[config.mk]
export PLATFORM = asap7
export DESIGN_NAME = prbs31_bert_ctrl
export DESIGN_NICKNAME = d
export VERILOG_FILES = /design/src/rtl/prbs_pkg.sv /design/src/rtl/prbs31_ref_lfsr.sv /design/src/rtl/prbs31_bert_ctrl.sv
export SDC_FILE = /design/constraint.sdc
export NUM_CORES = 1
export LEC_CHECK = 0
export BUFFER_PORTS_ARGS = -buffer_cell BUFx2_ASAP7_75t_R
export CAP_MARGIN = 20
export CORE_MARGIN = 1
export CORE_UTILIZATION = 35
export CORNER = WC
export CTS_CLUSTER_SIZE = 14
export DETAILED_ROUTE_END_ITERATION = 6
export GPL_ROUTABILITY_DRIVEN = 0
export GPL_TIMING_DRIVEN = 1
export SYNTH_ARGS = -nofsm -noshare
export SYNTH_HDL_FRONTEND = slang
export SYNTH_SLANG_ARGS = --single-unit
[constraint.sdc]
# times in ps, capacitances in fF
create_clock -name clk -period 720 [get_ports clk]
set_clock_uncertainty 10 [all_clocks]
set_input_delay 108 -clock clk [delete_from_list [all_inputs] [get_ports clk]]
set_output_delay 108 -clock clk [all_outputs]
set_load 2 [all_outputs]
[src/rtl/prbs_pkg.sv]
// prbs_pkg -- shared constants for the PRBS31 (x^31 + x^28 + 1) BERT datapath.
// Holds the controller state encoding, the LFSR length, tap indices,
// generator seed and the loss-of-lock block length.
package prbs_pkg;

  typedef enum logic [2:0] {
    ST_IDLE  = 3'd0,
    ST_SEED  = 3'd1,
    ST_SYNC  = 3'd2,
    ST_CHECK = 3'd3,
    ST_DONE  = 3'd4
  } state_t;

  localparam int PRBS31_LEN = 31;
  localparam int TAP_A      = 27;
  localparam int TAP_B      = 30;
  localparam int BLOCK_LEN  = 32;

  localparam logic [PRBS31_LEN-1:0] PRBS31_SEED = 31'd1;

endpackage

[src/rtl/prbs31_ref_lfsr.sv]
// prbs31_ref_lfsr -- 31-bit PRBS31 shift register shared by the checker
// reference and the wrapper-side generator.
// Ports:
//   clk, rst      clock, synchronous active-high reset (register clears to 0)
//   load, seed    load seed into the register (priority over shifting)
//   shift_en      advance one bit this cycle
//   rx_mode       1: shift in rx_bit (self-synchronise), 0: free-run on taps
//   rx_bit        received bit used in rx_mode
//   expected      next PRBS bit predicted from the current register
module prbs31_ref_lfsr
  import prbs_pkg::*;
(
  input  logic                  clk,
  input  logic                  rst,
  input  logic                  load,
  input  logic [PRBS31_LEN-1:0] seed,
  input  logic                  shift_en,
  input  logic                  rx_mode,
  input  logic                  rx_bit,
  output logic                  expected
);

  logic [PRBS31_LEN-1:0] lfsr_q;

  assign expected = lfsr_q[TAP_A] ^ lfsr_q[TAP_B];

  always_ff @(posedge clk) begin
    if (rst) begin
      lfsr_q <= '0;
    end else if (load) begin
      lfsr_q <= seed;
    end else if (shift_en) begin
      lfsr_q <= {lfsr_q[PRBS31_LEN-2:0], (rx_mode ? rx_bit : expected)};
    end
  end

endmodule

[src/rtl/prbs31_bert_ctrl.sv]
// prbs31_bert_ctrl -- PRBS31 bit-error-rate test controller.
// Sequences the external generator (seed load, run enable), locks a
// self-synchronising reference onto rx_bit, then counts checked bits and
// mismatches over a window of win_len bits (0 = continuous).
// Optional feature macro: PRBS_ERR_INJECT_EN adds inject / tx_flip.
// Ports:
//   clk, rst_n        clock; synchronous reset, active HIGH despite the name
//   start, abort      single-cycle control pulses (abort wins)
//   win_len           window length, sampled on start
//   rx_bit, rx_valid  received bit stream
//   gen_load, gen_en  generator seed-load pulse / run enable
//   locked, done      in CHECK / window complete (level)
//   state             IDLE=0 SEED=1 SYNC=2 CHECK=3 DONE=4
//   bit_cnt, err_cnt  checked bits / mismatches (err_cnt saturates)
//   inject, tx_flip   error injection request / one-cycle transmit flip
module prbs31_bert_ctrl
  import prbs_pkg::*;
#(
  parameter int WIN_W       = 16,
  parameter int ERR_W       = 16,
  parameter int LOSS_THRESH = 8
) (
  input  logic             clk,
  input  logic             rst_n,
  input  logic             start,
  input  logic             abort,
  input  logic [WIN_W-1:0] win_len,
  input  logic             rx_bit,
  input  logic             rx_valid,
`ifdef PRBS_ERR_INJECT_EN
  input  logic             inject,
  output logic             tx_flip,
`endif
  output logic             gen_load,
  output logic             gen_en,
  output logic             locked,
  output logic             done,
  output logic [2:0]       state,
  output logic [WIN_W-1:0] bit_cnt,
  output logic [ERR_W-1:0] err_cnt
);

  function automatic logic [ERR_W-1:0] sat_inc(input logic [ERR_W-1:0] v);
    return (&v) ? v : v + ERR_W'(1);
  endfunction

  state_t           state_q, state_d;
  logic [WIN_W-1:0] win_q;
  logic [4:0]       sync_cnt;
  logic [4:0]       blk_pos;
  logic [5:0]       blk_err;
  logic [5:0]       blk_err_inc;
  logic [WIN_W-1:0] bit_cnt_inc;
  logic             expected, shift_en, rx_mode;
  logic             chk_bit, mismatch, loss, win_end;

  assign state = state_q;

  prbs31_ref_lfsr u_ref (
    .clk      (clk),
    .rst      (rst_n),
    .load     (1'b0),
    .seed     (PRBS31_SEED),
    .shift_en (shift_en),
    .rx_mode  (rx_mode),
    .rx_bit   (rx_bit),
    .expected (expected)
  );

  always_comb begin
    rx_mode     = (state_q == ST_SYNC);
    shift_en    = rx_valid && !abort && (state_q == ST_SYNC || state_q == ST_CHECK);
    chk_bit     = rx_valid && !abort && (state_q == ST_CHECK);
    mismatch    = chk_bit && (rx_bit != expected);
    blk_err_inc = blk_err + {5'd0, mismatch};
    bit_cnt_inc = bit_cnt + WIN_W'(1);
    loss        = chk_bit && (blk_err_inc >= 6'(LOSS_THRESH));
    win_end     = chk_bit && (win_q != '0) && (bit_cnt_inc == win_q);

    state_d = state_q;
    if (abort) begin
      state_d = ST_IDLE;
    end else begin
      unique case (state_q)
        ST_IDLE:  if (start) state_d = ST_SEED;
        ST_SEED:  state_d = ST_SYNC;
        ST_SYNC:  if (rx_valid && sync_cnt == 5'(PRBS31_LEN - 1)) state_d = ST_CHECK;
        // window end outranks loss of lock on the same bit
        ST_CHECK: if (win_end) state_d = ST_DONE;
                  else if (loss) state_d = ST_SYNC;
        ST_DONE:  if (start) state_d = ST_SEED;
        default:  state_d = ST_IDLE;
      endcase
    end
  end

  always_ff @(posedge clk) begin
    if (rst_n) begin
      state_q  <= ST_IDLE;
      gen_load <= 1'b0;
      gen_en   <= 1'b0;
      locked   <= 1'b0;
      done     <= 1'b0;
      win_q    <= '0;
      bit_cnt  <= '0;
      err_cnt  <= '0;
      sync_cnt <= '0;
      blk_pos  <= '0;
      blk_err  <= '0;
    end else begin
      state_q  <= state_d;
      gen_load <= (state_d == ST_SEED);
      gen_en   <= (state_d == ST_SYNC) || (state_d == ST_CHECK);
      locked   <= (state_d == ST_CHECK);
      done     <= (state_d == ST_DONE);

      if (state_d == ST_SEED && state_q != ST_SEED) begin
        win_q    <= win_len;
        bit_cnt  <= '0;
        err_cnt  <= '0;
        sync_cnt <= '0;
        blk_pos  <= '0;
        blk_err  <= '0;
      end

      if (state_q == ST_SYNC && rx_valid && !abort)
        sync_cnt <= (state_d == ST_CHECK) ? 5'd0 : sync_cnt + 5'd1;

      if (chk_bit) begin
        bit_cnt <= bit_cnt_inc;
        if (mismatch) err_cnt <= sat_inc(err_cnt);
        if (state_d == ST_SYNC) begin
          blk_pos <= '0;
          blk_err <= '0;
        end else begin
          // blk_pos wraps naturally every 32 bits; errors restart per block
          blk_pos <= blk_pos + 5'd1;
          blk_err <= (blk_pos == 5'(BLOCK_LEN - 1)) ? 6'd0 : blk_err_inc;
        end
      end
    end
  end

`ifdef PRBS_ERR_INJECT_EN
  // a flip lasts one cycle; an inject seen while it is high is dropped
  always_ff @(posedge clk) begin
    if (rst_n) tx_flip <= 1'b0;
    else       tx_flip <= inject && !tx_flip && !abort && (state_q == ST_CHECK);
  end
`endif

endmodule

==> Yosys cells after proc, flatten, opt, wreduce, memory -nomap -nowiden <==
Cells that the tools add are included.
{ "word_totals": {"wordCells": 75, "regBits": 102} }
{ "classes": {"magnitude_cmp": 1, "eq_ne": 14, "addsub": 5, "reduce_logical": 20, "n_mux": 22, "bitwise": 1} }
{ "op_table": {"columns": ["cell", "n"], "rows": [
  ["two-way mux 16 bit", 6],
  ["adder 16 x 1 -> 16 bit (second input constant)", 2],
  ["two-way mux 5 bit", 5],
  ["two-way mux 6 bit", 4],
  ["== test 16 bit", 1],
  ["AND reduction 16 bit", 1],
  ["nonzero test 16 bit", 1],
  ["two-way mux 3 bit", 5],
  ["== test 3 x 2 -> 1 bit (second input constant)", 4],
  ["one-hot mux 3 bit (4 select lines)", 1],
  ["logical AND 1 bit", 11],
  ["adder 5 x 1 -> 5 bit (second input constant)", 2],
  ["== test 5 bit (second input constant)", 2],
  ["adder 6 x 1 -> 6 bit", 1],
  ["== test 3 x 1 -> 1 bit (second input constant)", 2],
  ["== test 3 bit (second input constant)", 2],
  [">= comparator 6 x 4 -> 1 bit (second input constant)", 1],
  ["nonzero test 2 bit", 2],
  ["logical NOT 3 bit", 1],
  ["!= test 3 x 1 -> 1 bit (second input constant)", 1],
  ["!= test 3 bit (second input constant)", 1],
  ["logical OR 1 bit", 2],
  ["OR reduction 2 bit", 1],
  ["logical NOT 1 bit", 1],
  ["3 further kinds", 3]
]} }

==> Depth between registers and ports, before layout <==
Gate-level depths: netlist (run 1).
{ "depth": {"depth_word": 16, "mapped_depth": 15} }

==> Modules after synthesis <==
Synthesis (run 1) repeated with hierarchy kept, for this count alone.
{ "unflattened": {"hier_cells": 732, "area_unflattened_um2": 90.265} }
{ "by_module_without_submodules": {"columns": ["mod", "n_inst", "seq_area_each_um2", "area_each_um2", "cells_each"], "rows": [
  ["prbs31_bert_ctrl", 1, 20.120, 65.114, 525],
  ["prbs31_ref_lfsr", 1, 9.040, 25.150, 207]
]} }

==> Least setup slack after synthesis (run 1) <==
OpenSTA, ideal clock, no wires.
{ "synth_path": {"path_kind": "flip-flop to flip-flop", "startpoint": "reg bit_cnt[4]", "endpoint": "reg err_cnt[4]", "arrival_time_ps": 695.1, "path_stages_with_launch": 13, "n_path_buf": 3, "slack_ps": -12.4, "t_required_ps": 682.7, "period_less_slack_ps": 732.4, "cell_sequence": "DFFHQNx1 -> OR5x1 -> BUFx6f -> OR4x2 -> XNOR2x2 -> XOR2x2 -> AND5x1 -> AOI22x1 -> NAND2x2 -> AO21x2 -> BUFx6f -> OA211x2 -> BUFx3"} }
{ "synth_via": {"elab_chain_cells": 11} }
{ "synth_rtl": {"columns": ["element", "line", "source"], "rows": [
  ["start: declaration", "prbs31_bert_ctrl.sv:39", "output logic [WIN_W-1:0] bit_cnt,"],
  ["start signal: assignment", "prbs31_bert_ctrl.sv:130", "bit_cnt <= bit_cnt_inc;"],
  ["adder 16 x 1 -> 16 bit *", "prbs31_bert_ctrl.sv:76", "bit_cnt_inc = bit_cnt + WIN_W'(1);"],
  ["== test 16 bit *", "prbs31_bert_ctrl.sv:78", "win_end = chk_bit && (win_q != '0) && (bit_cnt_inc == win_q);"],
  ["logical AND 1 bit *", "prbs31_bert_ctrl.sv:78", null],
  ["two-way mux 3 bit *", "prbs31_bert_ctrl.sv:89", "ST_CHECK: if (win_end) state_d = ST_DONE;"],
  ["one-hot mux 3 bit (4 select lines) *", "prbs31_bert_ctrl.sv:84", "unique case (state_q)"],
  ["two-way mux 3 bit *", "prbs31_bert_ctrl.sv:81", "if (abort) begin"],
  ["== test 3 x 1 -> 1 bit *", "prbs31_bert_ctrl.sv:117", "if (state_d == ST_SEED && state_q != ST_SEED) begin"],
  ["logical AND 1 bit *", "prbs31_bert_ctrl.sv:117", null],
  ["two-way mux 16 bit *", "prbs31_bert_ctrl.sv:117", null],
  ["two-way mux 16 bit", "prbs31_bert_ctrl.sv:131", "if (mismatch) err_cnt <= sat_inc(err_cnt);"],
  ["two-way mux 16 bit *", "prbs31_bert_ctrl.sv:129", "if (chk_bit) begin"],
  ["end signal: assignment", "prbs31_bert_ctrl.sv:131", null],
  ["end: declaration", "prbs31_bert_ctrl.sv:40", "output logic [ERR_W-1:0] err_cnt"]
]} }
Mark *: on every way between the ends. The rest lies on a longest branch, timed or not.
A chain may end at the register's enable or synchronous reset.

==> Worst setup path in the final report (run 1) <==
{ "layout_path": {"startpoint": "reg bit_cnt[1]", "endpoint": "reg bit_cnt[12]"} }
{ "layout_via": {"elab_chain_cells": 9, "elab_cells_between_ends": 10} }
{ "layout_rtl": {"columns": ["element", "line"], "rows": [
  ["adder 16 x 1 -> 16 bit *", "prbs31_bert_ctrl.sv:76"],
  ["== test 16 bit", "prbs31_bert_ctrl.sv:78"],
  ["logical AND 1 bit", "prbs31_bert_ctrl.sv:78"],
  ["two-way mux 3 bit", "prbs31_bert_ctrl.sv:89"],
  ["one-hot mux 3 bit (4 select lines)", "prbs31_bert_ctrl.sv:84"],
  ["two-way mux 3 bit", "prbs31_bert_ctrl.sv:81"],
  ["== test 3 x 1 -> 1 bit", "prbs31_bert_ctrl.sv:117"],
  ["logical AND 1 bit", "prbs31_bert_ctrl.sv:117"],
  ["nonzero test 2 bit (no source line)", null]
]} }
Marks and branches as above.

==> results of run 1 <==
[power by group through the flow]
| stage | registers, mW | clock network, mW | logic, mW |
|---|---|---|---|
| final | 0.134 | 0.0743 | 0.0238 |
| after detailed placement | 0.140 | 0 | 0.0234 |
| after global routing | 0.135 | 0.0794 | 0.0250 |
| after CTS | 0.134 | 0.0758 | 0.0235 |
| after floorplan | 0.140 | 0 | 0.0208 |
| after global placement | 0.140 | 0 | 0.0232 |
[cells in the final DEF, fill, tap and decap left out, drive strengths merged, types with 12 or more instances in the layout]
cell,count
AND2,12
OA211,44
OR4,21
OA22,17
AOI21,16
AND3,21
INV,92
OR2,14
AO21,37
BUF,97
NOR2,28
OR3,27
NAND2,49
XNOR2,18
DFFHQN,100
OAI21,21
OA21,13
[cell families after synthesis]
group	synth area share, %
AO/OA/AOI/OAI	23.0
XOR/XNOR	5.45
buffers and inverters	13.0
AND/OR/NAND/NOR	22.1
flip-flops	36.4
[how the worst max path moves through the flow]
stage	start	endpoint	slack, ps
final	bit_cnt[1]	bit_cnt[12]	15
after global placement	bit_cnt[0]	err_cnt[9]	7
after detailed placement	bit_cnt[2]	err_cnt[3]	-0.3
after CTS	bit_cnt[0]	err_cnt[3]	9
after floorplan	bit_cnt[0]	win_q[10]	-9
after global routing	bit_cnt[1]	bit_cnt[12]	-0.2
[what timing repair did]
| item | CTS | global route |
|---|---|---|
| gates cloned | 0 | 1 |
| setup buffers | 2 | 0 |
| setup endpoints to repair | 10 | 13 |
| resized for setup | 0 | 4 |
| pin swaps | 1 | 2 |
[metal layers]
layer  part of all wire (%)  routed length (µm)  track usage (%)  up-vias
M7                        0                   0                0        -
M6                        0                   0                0        0
M5                      1.4                  20             1.07        0
M4                      8.6                 126             2.53       28
M3                       46                 679             11.5      240
M2                       44                 642             14.7     2873
M1                        -                   -                -     2171
[sequential cells by signal, summed over array words and instances, names as in the netlist]
| register | cells |
|---|---|
| bit_cnt | 16 |
| blk_err | 6 |
| blk_pos | 5 |
| done | 1 |
| err_cnt | 16 |
| gen_load | 1 |
| locked | 1 |
| state | 2 |
| sync_cnt | 5 |
| u_ref.lfsr_q | 31 |
| win_q | 16 |
[synthesized netlist by cell type (17+ instances only)]
master	number	area share, %
BUFx2	64	5.8
OR4x1	19	2.4
NOR2x1	28	3.1
INVx1	90	4.9
NAND2x1	48	5.2
OAI21x1	21	3.1
AND3x1	21	2.3
DFFHQNx1	100	36
OR3x1	27	3.0
AO21x1	35	3.8
OA22x2	17	3.1
OA211x2	44	6.4
[per-stage QoR]
step	hold WS, ps	power, mW	TNS [ps]	area, µm²	util, %
floorplan	64.1	0.161	-125	80.2	-
global placement	66.5	0.163	0	83.2	37.2
detailed placement	66.5	0.164	-0.281	83.2	37.2
CTS	24.6	0.234	0	85.5	38.2
global route	18.9	0.239	-0.206	85.8	38.3
finish	28.6	0.233	0	85.8	38.3
[layout make-up]
type | instances | area, µm² | share of cell area, %
multi-input cells | 377 | 40.8 | 47.6
flip-flops and latches | 100 | 29.2 | 34.0
repair buffers | 86 | 6.55 | 7.63
inverters | 90 | 3.95 | 4.61
well taps | 110 | 3.21 | 3.74
clock buffers | 11 | 1.24 | 1.45
clock inverters | 4 | 0.860 | 1.00
[critical path, cell delays in order (launching register included)]
cell	delay (ps)
DFFHQNx1	89
OR5x1	100
BUFx3	43
OR3x1	54
XNOR2x2	45
OA211x2	56
AND5x2	50
AO32x1	54
BUFx3	39
NAND2x2	30
BUFx12f	38
AND3x1	38
OA21x2	33
==> qor.yml, run 1 <==
grt_pass1_vias: 4953
clk_pin_slew_ps: 46
drv_slew: 0
area_growth_pct: 7.20
clkLatencyLatePin_ps: 101
path_class: "flop to flop"
hold_class: "input pin to flop"
reg2regPathDepth: 12
syn_area_um2: 80.0
cp-start-kind: "flop"
postSynthAreaPerCell_um2: 0.124
p_int_uw: 171
power.leakage_nw: 1130
hold_start: "win_len[10]"
seq_power_share_pct: 57.8
syn_nets: 667
htreeDepth: 3
numCtsBuffers: 9
via_count: 5312
cp_max_fo: 19
diodes: 0
min_period_ps: 705
worst-r2r-setup-slack_ps: 15
place_ws_ps: -0.281
peakVddDrop_uv: 857
antenna_left: 0
clock_power_share_pct: 32.0
fp.dieW_um: 17.1
slew_headroom_pct: 17.0
max-clock-path-buffers: 2
end_kind: "flop"
post-route-drc-count: 0
cp_data_arrival_time_ps: 774
r2r-start: "bit_cnt[1]"
hold_viol: 0
place_hpwl_mm: 1.06
async_flop_share_pct: 0
nets: 686
synthFlopType: "DFFHQNx1"
core-area_um2: 224
instances_no_fill: 778
drive_above_1_share_pct: 35.6
holdPathStages: 2
setup_viol: 0
syn_inst: 645
clk_root_buffer_cell: "BUFx4"
status: "finished, final reports clean"
hold_path_end: "win_q[10]"
grt_max_degree: 60
port-buffer-count: 60
required_ps: 790
die_area_um2: 293
drv_cap: 0
cts_tree: "done"
wl_mm: 1.47
wl_per_cell_um: 1.89
worst_slew_pin_slew_ps: 266
r2r-end: "bit_cnt[12]"
drt-pass1-iter-count: 4
synth-seq-cells: 100
start_util_pct: 35.8
max_freq_mhz: 1420
initialDrtViolationCount: 121
finalWorstSetupSlack_ps: 15.5
fin_crit_sh_pct: 97.9
io_pins: 61
cts.hold.buffers_added: 0
rows: 55
viasPerCell: 6.83
ys_seq_area_share_pct: 36.4
numClockSinks: 100
yosys_warnings: 1
placed_cells: 760
p_sw_share_pct: 25.9
synth_cell_type_count: 39
pwr-share-comb_pct: 10.2
fillCellCount: 1094
power.density_nw_per_um2: 2710
grt_pass1_wl_mm: 2.39
gr-total-overflow: 0
die_h_um: 17.1
grt_use_total_pct: 6.08
power.net_switching_uw: 60.1
Power figures use the tool's default switching activity.
==> run 2: changes to the inputs <==
--- a/config.mk
+++ b/config.mk
@@ -14,6 +14,7 @@
 export DETAILED_ROUTE_END_ITERATION = 6
 export GPL_ROUTABILITY_DRIVEN = 0
 export GPL_TIMING_DRIVEN = 1
+export RECOVER_POWER = 100
 export SYNTH_ARGS = -nofsm -noshare
 export SYNTH_HDL_FRONTEND = slang
 export SYNTH_SLANG_ARGS = --single-unit
==> run 2 against run 1 <==
  * Wire length is the same
  * Largest power group unchanged
  * Clock power is essentially flat
  * Critical endpoint unchanged
  * Highest routed layer unchanged
  * The run now ends with slew limit unresolved
  * Via count shrank 0.13%
  * Fmax is essentially flat
  * Worst hold slack is the same
  * Total power is essentially flat
  * Worst setup slack is essentially flat
  * Non-clock buffer count is the same
==> qor.yml, run 2 (synthesis gave the netlist of run 1 again) <==
status: "complete, but fails checks"
violations: "slew limit"
worst_slew_pin_slew_ps: 370  # +105 ps
regMostFlops: "u_ref.lfsr_q"
cp-start-kind: "flop"
grt_max_degree: 60  # unchanged
post-route-drc-count: 0  # unchanged
cp_data_arrival_time_ps: 774  # about the same
p_int_uw: 171  # about the same
drive_above_1_share_pct: 35.6  # unchanged
slew_headroom_pct: -15.7  # -33 points
fp.dieW_um: 17.1  # unchanged
pwr-share-comb_pct: 10.2  # about the same
rows: 55  # unchanged
io_pins: 61  # unchanged
min_period_ps: 705  # -0.00570 ps
setup_tns_ps: 0  # unchanged
wl_mm: 1.47  # unchanged
p_sw_share_pct: 25.8  # about the same
fillCellCount: 1094  # unchanged
max-clock-path-buffers: 2  # unchanged
dr_wl_m4_um: 125  # -0.79%
clk_pin_slew_ps: 46  # about the same
core-area_um2: 224  # unchanged
multi_input_area_um2: 40.8  # unchanged
die_h_um: 17.1  # unchanged
reg2regPathDepth: 12  # unchanged
holdWs_ps: 28.6  # unchanged
numClockSinks: 100  # unchanged
seq_power_share_pct: 57.8  # about the same
setup_viol: 0  # unchanged
cts_tree: "done"
place_hpwl_mm: 1.06  # unchanged
drv_slew: 60  # +60
cts.hold.buffers_added: 0  # unchanged
drt-pass1-iter-count: 4  # unchanged
end_kind: "flop"
largest_reg_flops: 31  # unchanged
finalWorstSetupSlack_ps: 15.5  # +0.00570 ps
hold_viol: 0  # unchanged
cp_max_fo: 19  # unchanged
holdPathStages: 2  # unchanged
initialDrtViolationCount: 121  # unchanged
wl_m2_um: 644  # +0.31%
post-route-util_pct: 38.3  # about the same
power.density_nw_per_um2: 2710  # about the same
final_common_cell: "DFFHQNx1"
viasPerCell: 6.82  # -0.13%
clock_power_share_pct: 31.9  # about the same
grt_pass1_vias: 4953  # unchanged
wl_per_cell_um: 1.89  # unchanged
diodes: 0  # unchanged
path_class: "flop to flop"
final_area_um2: 85.7  # about the same
regArea_um2: 29.2  # unchanged
peakVddDrop_uv: 857  # about the same
port-buffer-count: 60  # unchanged
clk_root_buffer_cell: "BUFx4"
die_area_um2: 293  # unchanged
required_ps: 790  # about the same
place_ws_ps: -0.281  # unchanged
grt_pass1_wl_mm: 2.39  # unchanged
final_cell_mix: "DFFHQNx1 (100), INVx1 (89), BUFx2 (80)"
power.net_switching_uw: 60.1  # about the same
htreeDepth: 3  # unchanged
max_freq_mhz: 1420  # about the same
clkLatencyLatePin_ps: 101  # about the same
hold_class: "input pin to flop"
grt_use_total_pct: 6.08  # unchanged
fin_crit_sh_pct: 97.9  # about the same
power.leakage_nw: 1120  # about the same
area_growth_pct: 7.18  # about the same
post_dp_cell_area_um2: 83.2  # unchanged
numCtsBuffers: 9  # unchanged
start_util_pct: 35.8  # unchanged
drv_cap: 0  # unchanged
antenna_left: 0  # unchanged
via_count: 5305  # -0.13%
wl_m3_um: 679  # unchanged
nets: 686  # unchanged
gr-total-overflow: 0  # unchanged
run 2: final cells by class:
type	count	share of cell area, %
Clock buffer	11	1.45
Clock inverter	4	1.00
Inverter	90	4.61
Multi-Input combinational cell	377	47.6
Sequential cell	100	34.0
Tap cell	110	3.74
Timing Repair Buffer	86	7.62
run 2: final timing paths:
| path | end | slack [ps] | start |
|---|---|---|---|
| max | bit_cnt[12] | 15 | bit_cnt[1] |
| min | win_q[10] | 29 | win_len[10] |
| max reg2reg | bit_cnt[12] | 15 | bit_cnt[1] |
| min reg2reg | blk_pos[3] | 65 | blk_pos[3] |
run 2: stage by stage:
| step | std cells | total power, mW |
|---|---|---|
| after CTS | 777 | 0.234 |
| final | 778 | 0.233 |
| after floorplan | 645 | 0.161 |
| after global placement | 760 | 0.163 |
| after global routing | 778 | 0.239 |
| after detailed placement | 760 | 0.164 |
run 2: worst max-delay path, cell delays in order (launching register included):
cell and delay (ps):
DFFHQNx1 89, OR5x1 100, BUFx3 43, OR3x1 54, XNOR2x2 45, OA211x2 56, AND5x2 50, AO32x1 54
BUFx3 39, NAND2x2 30, BUFx12f 38, AND3x1 38, OA21x2 33
run 2: power by group through the flow:
stage / clock network (mW) / registers (mW) / logic [mW]
6_report: 0.0743 / 0.134 / 0.0238
5_1_grt: 0.0794 / 0.135 / 0.0250
4_1_cts: 0.0758 / 0.134 / 0.0235
3_5_place_dp: 0 / 0.140 / 0.0234
3_3_place_gp: 0 / 0.140 / 0.0232
2_1_floorplan: 0 / 0.140 / 0.0208
run 2: routing by layer:
layer | part of all wire, % | global-route usage, % | vias to the layer above
M7 | 0 | 0 | -
M6 | 0 | 0 | 0
M3 | 46 | 11.5 | 233
M2 | 44 | 14.7 | 2873
M1 | - | - | 2171
M4 | 8.5 | 2.53 | 28
M5 | 1.4 | 1.07 | 0
run 2: timing repair:
action / CTS / global route
gates cloned: 0 / 1
setup endpoints to repair: 10 / 13
setup buffers: 2 / 0
resized for setup: 0 / 4
pin swaps: 1 / 2
